==> config.mk <==
export PLATFORM = ihp-sg13g2
export DESIGN_NAME = complex_axpy_sequencer
export DESIGN_NICKNAME = d
export VERILOG_FILES = /design/src/rtl/complex_axpy_sequencer.sv
export SDC_FILE = /design/constraint.sdc
export NUM_CORES = 1
export LEC_CHECK = 0
export BUFFER_PORTS_ARGS = -buffer_cell sg13g2_buf_2
export CAP_MARGIN = 25
export CORE_AREA = 20 20 123 126
export DETAILED_ROUTE_END_ITERATION = 12
export DIE_AREA = 0 0 143 146
export GPL_TIMING_DRIVEN = 0
export PLACE_DENSITY = 0.78
export SLEW_MARGIN = 0
export SYNTH_ARGS = -nofsm -noshare
export SYNTH_HDL_FRONTEND = slang
export SYNTH_SLANG_ARGS = --single-unit
export TNS_END_PERCENT = 5
==> constraint.sdc <==
create_clock -name clk -period 0.9 [get_ports clk]
set_input_delay 0.09 -clock clk [delete_from_list [all_inputs] [get_ports clk]]
set_output_delay 0.09 -clock clk [all_outputs]
set_load 0.005 [all_outputs]
==> src/rtl/complex_axpy_sequencer.sv <==
// Job sequencer for the NI-lane complex z = y +/- c*x datapath: streams chunk reads,
// tracks memory+pipeline latency with a valid shift register and issues masked write-backs.
module complex_axpy_sequencer #(
  parameter int unsigned NOE      = 19,
  parameter int unsigned NI       = 8,
  parameter int unsigned ADDR_W   = 8,
  parameter int unsigned MEM_LAT  = 1,
  parameter int unsigned PIPE_LAT = 9
) (
  input  logic              clk,
  input  logic              reset,
  input  logic              start,
  input  logic              op_in,
  input  logic [ADDR_W-1:0] x_base,
  input  logic [ADDR_W-1:0] y_base,
  input  logic [ADDR_W-1:0] z_base,
  output logic              busy,
  output logic              done,
  output logic              rd_en,
  output logic [ADDR_W-1:0] x_addr,
  output logic [ADDR_W-1:0] y_addr,
  output logic              dp_op,
  output logic              wr_en,
  output logic [ADDR_W-1:0] z_addr,
  output logic [NI-1:0]     wr_mask
);

  localparam int unsigned CHUNKS = (NOE + NI - 1) / NI;
  localparam int unsigned REM    = NOE % NI;
  localparam int unsigned LAT    = MEM_LAT + PIPE_LAT;
  localparam int unsigned CW     = (CHUNKS > 1) ? $clog2(CHUNKS) : 1;
  // wr_en_q itself is the final stage of the LAT-deep valid pipeline
  localparam int unsigned SRW    = LAT - 1;

  localparam logic [NI-1:0] FULL_MASK = '1;
  localparam logic [NI-1:0] LAST_MASK = (REM == 0) ? FULL_MASK
                                                   : ((NI'(1) << REM) - NI'(1));
  localparam logic [CW-1:0] LAST_IDX  = CW'(CHUNKS - 1);

  typedef enum logic [1:0] {IDLE, ISSUE, DRAIN, DONE} state_t;

  state_t            state_q, state_d;
  logic              busy_q, busy_d;
  logic              done_q, done_d;
  logic              rd_en_q, rd_en_d;
  logic [ADDR_W-1:0] x_addr_q, x_addr_d;
  logic [ADDR_W-1:0] y_addr_q, y_addr_d;
  logic              dp_op_q, dp_op_d;
  logic              wr_en_q, wr_en_d;
  logic [ADDR_W-1:0] z_addr_q, z_addr_d;
  logic [NI-1:0]     wr_mask_q, wr_mask_d;
  logic [ADDR_W-1:0] z_base_q, z_base_d;
  logic [CW-1:0]     k_q, k_d;
  logic [CW-1:0]     w_q, w_d;
  logic              wr_last_q, wr_last_d;
  logic [SRW-1:0]    sr_q, sr_d;

  always_comb begin
    state_d   = state_q;
    busy_d    = busy_q;
    done_d    = 1'b0;
    rd_en_d   = 1'b0;
    x_addr_d  = x_addr_q;
    y_addr_d  = y_addr_q;
    dp_op_d   = dp_op_q;
    z_base_d  = z_base_q;
    k_d       = k_q;
    z_addr_d  = z_addr_q;
    wr_mask_d = '0;
    w_d       = w_q;
    wr_last_d = 1'b0;

    // Valid pipeline: a read issued now becomes a write LAT cycles later
    sr_d    = (sr_q << 1) | SRW'(rd_en_q);
    wr_en_d = sr_q[SRW-1];

    if (wr_en_d) begin
      z_addr_d  = z_base_q + ADDR_W'(w_q);
      wr_last_d = (w_q == LAST_IDX);
      wr_mask_d = wr_last_d ? LAST_MASK : FULL_MASK;
      w_d       = wr_last_d ? '0 : w_q + CW'(1);
    end

    case (state_q)
      IDLE: begin
        if (start) begin
          state_d  = ISSUE;
          busy_d   = 1'b1;
          rd_en_d  = 1'b1;
          x_addr_d = x_base;
          y_addr_d = y_base;
          z_base_d = z_base;
          dp_op_d  = op_in;
          k_d      = '0;
        end
      end
      ISSUE: begin
        // k_q is the index of the read currently on the bus
        if (k_q == LAST_IDX) begin
          state_d = DRAIN;
        end else begin
          rd_en_d  = 1'b1;
          x_addr_d = x_addr_q + ADDR_W'(1);
          y_addr_d = y_addr_q + ADDR_W'(1);
          k_d      = k_q + CW'(1);
        end
      end
      DRAIN: begin
        if (wr_en_q && wr_last_q) begin
          state_d = DONE;
          done_d  = 1'b1;
        end
      end
      DONE: begin
        state_d = IDLE;
        busy_d  = 1'b0;
      end
      default: begin
        state_d = IDLE;
        busy_d  = 1'b0;
      end
    endcase
  end

  always_ff @(posedge clk) begin
    if (reset) begin
      state_q   <= IDLE;
      busy_q    <= 1'b0;
      done_q    <= 1'b0;
      rd_en_q   <= 1'b0;
      x_addr_q  <= '0;
      y_addr_q  <= '0;
      dp_op_q   <= 1'b0;
      wr_en_q   <= 1'b0;
      z_addr_q  <= '0;
      wr_mask_q <= '0;
      z_base_q  <= '0;
      k_q       <= '0;
      w_q       <= '0;
      wr_last_q <= 1'b0;
      sr_q      <= '0;
    end else begin
      state_q   <= state_d;
      busy_q    <= busy_d;
      done_q    <= done_d;
      rd_en_q   <= rd_en_d;
      x_addr_q  <= x_addr_d;
      y_addr_q  <= y_addr_d;
      dp_op_q   <= dp_op_d;
      wr_en_q   <= wr_en_d;
      z_addr_q  <= z_addr_d;
      wr_mask_q <= wr_mask_d;
      z_base_q  <= z_base_d;
      k_q       <= k_d;
      w_q       <= w_d;
      wr_last_q <= wr_last_d;
      sr_q      <= sr_d;
    end
  end

  assign busy    = busy_q;
  assign done    = done_q;
  assign rd_en   = rd_en_q;
  assign x_addr  = x_addr_q;
  assign y_addr  = y_addr_q;
  assign dp_op   = dp_op_q;
  assign wr_en   = wr_en_q;
  assign z_addr  = z_addr_q;
  assign wr_mask = wr_mask_q;

endmodule

# Word-level counts from Yosys, hierarchy flattened
# Index checks and enable logic that the tools add are counted.
[word_totals]
in_bits = 28
output_inout_bits = 37
reg_bits = 61
wordCells = 63
[classes]
add_sub_neg = 5
n_bitwise = 3
n_eq_ne = 9
muxes = 21
reduce_logical = 10
[ops]
columns = ["op", "n"]
rows = [
  ["2-to-1 mux 8 bit", 5],
  ["one-hot mux 8 bit (2 select lines)", 2],
  ["adder 8 x 1 -> 8 bit, second input constant", 2],
  ["2-to-1 mux 2 bit", 6],
  ["bitwise OR 9 x 1 -> 9 bit", 1],
  ["adder 8 x 2 -> 8 bit", 1],
  ["equality test 2 bit, second input constant", 4],
  ["inequality test 2 bit, second input constant", 4],
  ["one-hot mux 2 bit (4 select lines)", 1],
  ["AND reduction 3 bit", 2],
  ["adder 2 x 1 -> 2 bit, second input constant", 2],
  ["2-to-1 mux 1 bit", 4],
  ["one-hot mux 1 bit (2 select lines)", 2],
  ["one-hot mux 2 bit (2 select lines)", 1],
  ["AND reduction 2 bit", 2],
  ["nonzero test 2 bit", 2],
  ["OR reduction 2 bit", 2],
  ["equality test 2 x 1 -> 1 bit, second input constant", 1],
  ["logical NOT 2 bit", 1],
  ["NOT 1 bit", 2],
  ["logical AND 1 bit", 1],
]

# Logic depth before layout (Yosys ltp)
# Gate-level depths: netlist of run 1.
[depth]
depth_word = 3
mapped_depth = 6

# Worst setup path after synthesis of run 1
# No wires, ideal clock.
[synth_timing]
path_kind = "register -> register"
from = "reg w_q[0]"
to = "reg z_addr_q[4], in the netlist z_addr[4]"
path_buffers = 1
arrival_ns = 0.748
path_stages_with_launch = 6
required_time_ns = 0.774
setup_slack_ns = 0.026
setup_time_ns = 0.126
path_cell_list = "dfrbpq_1 > nand2_1 > o21ai_1 > buf_2 > mux2_1 > a21oi_1"
[synth_via]
elab_chain_cells = 1
[synth_rtl]
columns = ["element", "line", "text"]
rows = [
  ["start, declared", "54", "logic [CW-1:0] w_q, w_d;"],
  ["start signal, assigned", "155", "w_q <= w_d;"],
  ["adder 8 x 2 -> 8 bit", "78", "z_addr_d = z_base_q + ADDR_W'(w_q);"],
  ["end signal, assigned", "151", "z_addr_q <= z_addr_d;"],
  ["end, declared", "50", "logic [ADDR_W-1:0] z_addr_q, z_addr_d;"],
]
# Every way passes these cells.
# A chain may end at the register's enable or synchronous reset.

# Final worst setup path of run 1
[layout_timing]
from = "reg state_q[0]"
to = "reg y_addr_q[0], in the netlist y_addr[0]"
[layout_via]
elab_chain_cells = 3
word_cells_on_any_way = 7
classes_between = "eq/ne (3); mux (1); reduce/logical (3)"
[layout_rtl]
columns = ["element", "line", "text"]
rows = [
  ["start, declared", "42", "state_t state_q, state_d;"],
  ["start signal, assigned", "143", "state_q <= state_d;"],
  ["equality test 2 x 1 -> 1 bit or logical NOT 2 bit (tied branches)", "84", "case (state_q)"],
  ["inequality test 2 bit (no source line) or nonzero test 2 bit (tied branches)", "n/a", ""],
  ["AND reduction 3 bit (no source line)", "n/a", ""],
  ["end signal, assigned", "148", "y_addr_q <= y_addr_d;"],
  ["end, declared", "47", "logic [ADDR_W-1:0] y_addr_q, y_addr_d;"],
]
# Several ways; a longest one is shown, not always the timed one.

==> results of run 1 <==
[cell usage in the layout, fill, tap and decap left out, types with 12 or more instances in the layout]
master	netlist	layout
buf_4	3	13
nor2_1	18	16
o21ai_1	34	34
buf_2	4	70
a21oi_1	31	29
nand2_1	15	13
dfrbpq_2	0	15
buf_1	13	26
buf_8	3	12
dfrbpq_1	55	40
tiehi	1	55
and2_1	27	25
[cells by family (layout without fill, tap and decap cells)]
kind of cell | count (synthesis) | in the layout | synth area share
buffers and inverters | 34 | 135 | 0.0596
and+or+nand+nor | 127 | 127 | 0.227
DFF | 55 | 55 | 0.527
AOI/OAI and AO/OA | 75 | 75 | 0.141
muxes | 10 | 10 | 0.0355
xor gates and xnor gates | 3 | 3 | 0.00852
other | 1 | 55 | 0.00142
[flip-flops by register name, summed over array words and instances, names as in the netlist, 2 cells and up]
name	cells
y_addr	8
sr_q	9
w_q	2
state_q	2
x_addr	8
z_addr	8
wr_mask	2
z_base_q	8
k_q	2
[where the power goes]
part / switching (mW) / internal [mW]
clock: 0.515 / 0.373
sequential: 0.0756 / 3.43
combinational: 0.252 / 0.301
[routing by layer]
| layer | wire [um] | GRT usage | vias up |
|---|---|---|---|
| Metal4 | 471 | 0.000874 | 0 |
| Metal3 | 4640 | 0.110 | 92 |
| Metal2 | 5500 | 0.169 | 1116 |
| Metal1 | - | - | 1350 |
| Metal5 | 0 | 0 | - |
[cells in the mapped netlist (2+ instances only)]
library cell  number
a221oi_1           4
nand4_1            2
and4_1             7
nand2_1           15
buf_8              3
and2_1            27
nor3_1            14
nor2_1            18
buf_2              4
xor2_1             2
nand3_1           11
a22oi_1            2
nand2b_1          11
a21oi_1           31
a21o_1             4
nor2b_1           12
buf_4              3
mux2_1            10
inv_1             11
dfrbpq_1          55
nor4_1             4
buf_1             13
nand3b_1           3
o21ai_1           34
[worst max path at each step]
stage / startpoint / to / slack, ns / cells after the start
finish: state_q[0] / y_addr[0] / -0.08 / 6
global placement: state_q[0] / x_addr[6] / -0.12 / 5
detailed placement: state_q[0] / x_addr[5] / -0.35 / 6
floorplan: w_q[0] / z_addr[4] / 0.03 / 5
CTS: state_q[0] / x_addr[0] / -0.08 / 6
global route: state_q[0] / y_addr[0] / -0.14 / 6
[worst reg2reg max path: stages (launching register included)]
cell      delay [ns]
dfrbpq_2        0.23
or2_2           0.11
and3_2          0.16
buf_8           0.09
buf_16          0.07
o21ai_1         0.06
a221oi_1        0.15
[what timing repair did]
| action | in CTS | in global routing |
|---|---|---|
| pin swaps | 17 | 5 |
| endpoints found under the setup margin | 36 | 33 |
| setup buffers | 10 | 1 |
| hold buffers | 0 | 0 |
| gates resized for setup | 49 | 20 |
[area by class of cell]
| class | count | area (um2) |
|---|---|---|
| clock inverters | 1 | 5.44 |
| inverters | 11 | 61.7 |
| multi-input cells | 215 | 2220 |
| flip-flops and latches | 55 | 2720 |
| fillers | 519 | 3690 |
| repair buffers | 91 | 973 |
| clock buffers | 9 | 131 |
| plain buffers | 23 | 283 |
| tie cells | 55 | 399 |
==> out/metrics.cfg, run 1 <==
[logic_synthesis]
ys_top_cells_by_area = dfrbpq_1 (53%), o21ai_1 (6.0%), a21oi_1 (5.5%)
ys_seq_area_frac = 0.527
synth-warning-count = 1
synth.avg_cell_area_um2 = 16.8
yosysTopAreaCell = dfrbpq_1
ys_ff_latch = 55
synth_top_cell_area_share = 0.527
netlist_area_mm2 = 0.00511
ys_types = 29
synthFlopType = dfrbpq_1
syn_inst = 305

[sta]
hold_ws_ns = 0.0236
clock_skew_ns = 0.00648
fanout_violations = 0
fin_ws_ns = -0.0810
max_slew_margin = 0.910
finalSetupTns_ns = -1.22
worst_slew_pin_slew_ns = 0.227
hold_viol = 0
final.min_clock_period_ns = 0.981
final_max_slew_viol_count = 0
grt_setup_unrepaired = true
finalCritPeriodShare = 1.09
finalSetupViolCount = 26
max_freq_ghz = 1.02

[clock_tree]
tritoncts = built
h-tree-depth = 3
cts_buffer_depth = 2
cts-root-buf = buf_4
insertion_delay_ns = 0.24
cts.sinks = 55
clk_pin_slew_ns = 0.05
numCtsBuffers = 9

[critical_path]
crit_family = simple AND/OR/NAND/NOR gates
path_cells = or2_2 > and3_2 > buf_8 > buf_16 > o21ai_1 > a221oi_1
slowest_delay_ns = 0.23
start_kind = flop
rrSetupSlack_ns = -0.08
cp_slowest_cell = dfrbpq_2
worst-r2r-cell-count = 6
worstPathArrival_ns = 1.08
critPathKind = reg2reg
cp.required_ns = 1.00
reg2reg_to = y_addr[0]
worstReg2RegStart = state_q[0]
critPathCaptureType = flop
path_buf_inv = 2
crit_fanout = 8

[grt]
grt_max_degree = 9
gr-usage-all-layers = 0.0686
first_global_vias = 2500
antenna_found_initial = 0
grt_overflow = 0
grt_pass1_wl_um = 16000

[floorplanning]
nWellTaps = 0
core_mm2 = 0.0105
initial_core_util = 0.488
die_y_um = 146
rows = 27
fp.dieW_um = 143
ios = 65
die-area_mm2 = 0.0209

[placement]
dp_cells = 439
pre_cts_slack_ns = -0.349
gp_congestion = 0.534
hpwlAfterDp_um = 8040
portBuffers = 64
placed_area_mm2 = 0.00620

[layout]
area_growth_pct = 32.9
drive_gt1_frac = 0.293
layout.cells.non_filler = 460
n_antenna_cell = 0
design_area_mm2 = 0.00679
final_core_util = 0.648
num-nets-final = 489

[routing]
wl_um = 10600
avgViaCountPerCell = 5.56
drtIter0Drc = 197
wl_per_cell_um = 23.1
vias = 2558
drtAntennaViolNets = 0
drtPass1Iterations = 4
drc = 0

[worst_hold_path]
holdPathEnd = dp_op
worstHoldPathCells = 3
min-delay-start = op_in
hp-class = in2reg

[power_and_ir_drop]
power_density_mw_per_mm2 = 728
leakage_nw = 274
p_total_mw = 4.94
vdd.ir_drop.worst_uv = 5860

[run_status]
status = complete, but fails checks
violations = setup timing

[run]
drv_cap = 0

Note: power is estimated with default switching activity, not from simulation.
==> run 2: changes to the inputs <==
- CORE_AREA: 20 20 123 126 -> 20 20 118 121
- DIE_AREA: 0 0 143 146 -> 0 0 138 141
- HOLD_SLACK_MARGIN: not set -> 0.05
- PLACE_DENSITY: 0.78 -> 0.82
- clock period: 0.9 -> 1.1 ns (I/O delays scaled with it)
==> out/metrics.cfg, run 2 (synthesized netlist as in run 1, its figures left out) <==
[layout]
area_growth_pct = 25.3
n_antenna_cell = 0
final_common_cell = buf_2
layout_common_cells = buf_2 (74), tiehi (55), dfrbpq_1 (50)
top_register = sr_q
largest_reg_flops = 9
nFillCells = 485
design_area_mm2 = 0.00641
drive_gt1_frac = 0.224
layout.cells.non_filler = 451
num-nets-final = 480
final_core_util = 0.669

[placement]
dp_cells = 439
hpwlAfterDp_um = 8240
gp_congestion = 0.549
portBuffers = 64
placed_area_mm2 = 0.00620
pre_cts_slack_ns = -0.129

[power_and_ir_drop]
power_density_mw_per_mm2 = 621
vdd.ir_drop.worst_uv = 9780
leakage_nw = 230

[sta]
grt_setup_unrepaired = true
worst_slew_pin_slew_ns = 0.256
finalSetupViolCount = 0
final.min_clock_period_ns = 1.04
clock_skew_ns = 0.00863
final_max_slew_viol_count = 0
finalCritPeriodShare = 0.946
max_slew_margin = 0.898
hold_viol = 0
fanout_violations = 0
max_freq_ghz = 0.961
fin_ws_ns = 0.0599

[critical_path]
worstPathArrival_ns = 1.16
slowest_delay_ns = 0.24
critPathCaptureType = flop
crit_family = simple AND/OR/NAND/NOR gates
path_buf_inv = 2
crit_fanout = 8
path_cells = nor2b_2 > buf_8 > buf_2 > nand3_1 > o21ai_1 > a221oi_1
start_kind = flop
cp_slowest_cell = dfrbpq_2
critPathKind = reg2reg
cp.required_ns = 1.22

[clock_tree]
numCtsBuffers = 9
clk_pin_slew_ns = 0.06
cts-root-buf = buf_4
insertion_delay_ns = 0.24
cts_buffer_depth = 2
cts.sinks = 55
h-tree-depth = 3
tritoncts = built

[floorplanning]
ios = 65
core_mm2 = 0.00958
nWellTaps = 0
initial_core_util = 0.534
die_y_um = 141
fp.dieW_um = 138
die-area_mm2 = 0.0195
rows = 26

[grt]
grt_overflow = 0
grt_max_degree = 9
first_global_vias = 2493
grt_pass1_wl_um = 16500
gr-usage-all-layers = 0.0759
antenna_found_initial = 0

[routing]
drtIter0Drc = 209
avgViaCountPerCell = 5.56
drtAntennaViolNets = 0
wl_um = 10500
vias = 2508
wl_per_cell_um = 23.2
wl_metal3_um = 4450
routed-wl-metal4_um = 388
drtPass1Iterations = 4
wl_metal2_um = 5630
drc = 0

[run]
drv_cap = 0

[worst_hold_path]
hp-class = in2reg

[run_status]
status = finished, final reports clean

==> run 2: worst paths after layout <==
path	to	cells after the start	slack (ns)	startpoint
min reg2reg	sr_q[3]	1	0.26	sr_q[2]
max	x_addr[5]	6	0.06	state_q[0]
max reg2reg	x_addr[5]	6	0.06	state_q[0]
min	x_addr[0]	3	0.09	x_base[0]
==> run 2: worst min-delay path: stages <==
cell      delay, ns
buf_2          0.06
a21oi_1        0.06
a221oi_1       0.06
==> run 2: metal layers <==
metal / vias to the layer above / share of wire / global-route usage
Metal4: 0 / 0.037 / 0
Metal1: 1328 / - / -
Metal3: 73 / 0.43 / 0.113
Metal2: 1107 / 0.54 / 0.203
Metal5: - / 0 / 0
==> run 2: what timing repair did <==
| action | CTS | global route |
|---|---|---|
| setup endpoints to repair | 21 | 25 |
| cloned | 0 | 0 |
| setup buffers | 1 | 0 |
| pin swaps | 0 | 3 |
| hold endpoints to repair | 1 | 0 |
| gates resized for setup | 7 | 12 |
| hold buffers | 1 | 0 |
==> run 2: where the power goes <==
| part | switching [mW] | total, mW | internal [mW] |
|---|---|---|---|
| clock | 0.427 | 0.732 | 0.305 |
| sequential | 0.0617 | 2.86 | 2.80 |
| combinational | 0.191 | 0.387 | 0.195 |
| total | 0.680 | 3.98 | 3.30 |
==> run 2: final cells by class <==
class | count | area [um2] | area share
buffer | 23 | 245 | 0.0382
tie | 55 | 399 | 0.0623
clock buffer | 9 | 131 | 0.0204
sequential | 55 | 2700 | 0.422
clock inverter | 1 | 5.44 | 0.000849
multi-input combinational | 215 | 2110 | 0.329
inverter | 11 | 61.7 | 0.00963
timing repair buffer | 82 | 753 | 0.117
==> run 2: stage by stage <==
| step | hold slack (ns) | total power [mW] | setup TNS (ns) |
|---|---|---|---|
| final | 0.0935 | 3.98 | 0 |
| after global routing | 0.104 | 4.10 | -0.0440 |
| after CTS | 0.0827 | 3.98 | 0 |
| after detailed placement | 0.253 | 3.26 | -1.45 |
| after global placement | 0.249 | 3.23 | 0 |
| after floorplan | 0.216 | 3.10 | 0 |
==> run 3: changes to the inputs <==
- CORE_AREA: 20 20 118 121 -> 20 20 115 118
- DIE_AREA: 0 0 138 141 -> 0 0 135 138
- PLACE_DENSITY: 0.82 -> 0.87
- clock period: 1.1 -> 1.2 ns (I/O delays scaled with it)
==> out/metrics.cfg, run 3 (synthesized netlist as in run 1, its figures left out) <==
[worst_hold_path]
holdPathEnd = x_addr[0]
worstHoldPathCells = 3
min-delay-start = x_base[0]
hp-class = in2reg

[critical_path]
critPathCaptureType = flop
worst-r2r-cell-count = 6
start_kind = flop
path_buf_inv = 3
crit_family = buffers and inverters
crit_fanout = 8
cp-startpoint = state_q[1]
cp.required_ns = 1.31
rrSetupSlack_ns = 0.08
worstReg2RegStart = state_q[1]
reg2reg_to = x_addr[6]
path_cells = inv_1 > nand3_1 > buf_4 > buf_1 > o21ai_1 > a21oi_1
critPathKind = reg2reg
worstPathArrival_ns = 1.24
slowest_delay_ns = 0.21
cp_slowest_cell = dfrbpq_1

[sta]
finalSetupViolCount = 0
max_freq_ghz = 0.889
clock_skew_ns = 0.00539
finalCritPeriodShare = 0.937
finalSetupTns_ns = 0
final.min_clock_period_ns = 1.12
grt_setup_unrepaired = false
final_max_slew_viol_count = 0
max_slew_margin = 0.891
fanout_violations = 0
worst_slew_pin_slew_ns = 0.273
hold_viol = 0

[routing]
vias = 2560
drtIter0Drc = 207
drc = 0
wl_per_cell_um = 22.8
drtAntennaViolNets = 0
drtPass1Iterations = 4
wl_um = 10300
avgViaCountPerCell = 5.66

[layout]
final_common_cell = buf_2
n_antenna_cell = 0
design_area_mm2 = 0.00638
final_core_util = 0.714
drive_gt1_frac = 0.199
layout_common_cells = buf_2 (71), tiehi (55), dfrbpq_1 (54)
top_register = sr_q
num-nets-final = 481
area_growth_pct = 24.8
layout.cells.non_filler = 452
largest_reg_flops = 9

[floorplanning]
core_mm2 = 0.00894
rows = 25
die-area_mm2 = 0.0186
initial_core_util = 0.572
die_y_um = 138
nWellTaps = 0
fp.dieW_um = 135
ios = 65

[power_and_ir_drop]
internal_power_mw = 3.02
swShare = 0.166
leakage_nw = 195
comb_power_share = 0.096
seqPwrFrac = 0.724
pwr-share-clk = 0.180
power_density_mw_per_mm2 = 567
p_switching_uw = 602
vdd.ir_drop.worst_uv = 5340

[grt]
gr-usage-all-layers = 0.0757
grt_pass1_wl_um = 15800
first_global_vias = 2470
grt_max_degree = 9
antenna_found_initial = 0
grt_overflow = 0

[placement]
dp_cells = 439
placed_area_mm2 = 0.00620
gp_congestion = 0.550
hpwlAfterDp_um = 8270
portBuffers = 64

[clock_tree]
clk_pin_slew_ns = 0.05
h-tree-depth = 3
cts.sinks = 55
tritoncts = built
cts-root-buf = buf_4
cts_buffer_depth = 2
numCtsBuffers = 9
insertion_delay_ns = 0.23

[run_status]
status = finished, final reports clean

[run]
drv_cap = 0

[run 3: cell types whose count changed in the layout (fill, tap and decap cells not counted), sizes merged]
cell and change:
buf +1
[run 3: what timing repair did]
item                                   CTS  global route
endpoints found under the hold margin    1             0
resized for setup                        3             2
setup buffers                            0             2
setup endpoints to repair               11            15
hold buffers                             1             0
pin swaps                                0             1
[run 3: power by group through the flow]
stage | Combinational (mW) | Clock (mW) | Sequential, mW
2_1_floorplan | 0.207 | 0 | 2.64
3_3_place_gp | 0.311 | 0 | 2.65
3_5_place_dp | 0.335 | 0 | 2.65
4_1_cts | 0.340 | 0.682 | 2.62
5_1_grt | 0.379 | 0.739 | 2.62
6_report | 0.347 | 0.650 | 2.62
[run 3: stage by stage]
step / setup slack [ns] / power [mW] / hold slack (ns)
after floorplan: 0.326 / 2.85 / 0.226
after global placement: 0.187 / 2.96 / 0.250
after detailed placement: -0.0223 / 2.99 / 0.254
after CTS: 0.0366 / 3.64 / 0.111
after global routing: 0.0109 / 3.74 / 0.0992
final: 0.0750 / 3.62 / 0.128
[run 3: layout make-up]
cell class | count | area (um2)
fillers | 419 | 2560
plain buffers | 23 | 245
multi-input cells | 215 | 2110
clock buffers | 9 | 131
repair buffers | 83 | 733
flip-flops and latches | 55 | 2700
tie cells | 55 | 399
clock inverters | 1 | 5.44
inverters | 11 | 59.9
[run 3: worst reg2reg max path, stage by stage, from the launching register on]
cell      delay (ns)
dfrbpq_1        0.21
inv_1           0.13
nand3_1         0.16
buf_4           0.12
buf_1           0.16
o21ai_1         0.15
a21oi_1         0.08
[run 3: how the worst max path moves through the flow]
stage | to | slack, ns | cells past startpoint
2_1_floorplan | z_addr[4] | 0.33 | 5
3_3_place_gp | x_addr[6] | 0.19 | 5
3_5_place_dp | y_addr[0] | -0.02 | 6
4_1_cts | z_base_q[0] | 0.04 | 6
5_1_grt | y_addr[1] | 0.01 | 6
6_report | x_addr[6] | 0.08 | 6
[run 3: layer usage]
layer | vias up | wire length (um) | GRT usage
Metal5 | - | 0 | 0
Metal4 | 0 | 542 | 0.00247
Metal3 | 105 | 4610 | 0.119
Metal2 | 1122 | 5140 | 0.188
Metal1 | 1333 | - | -
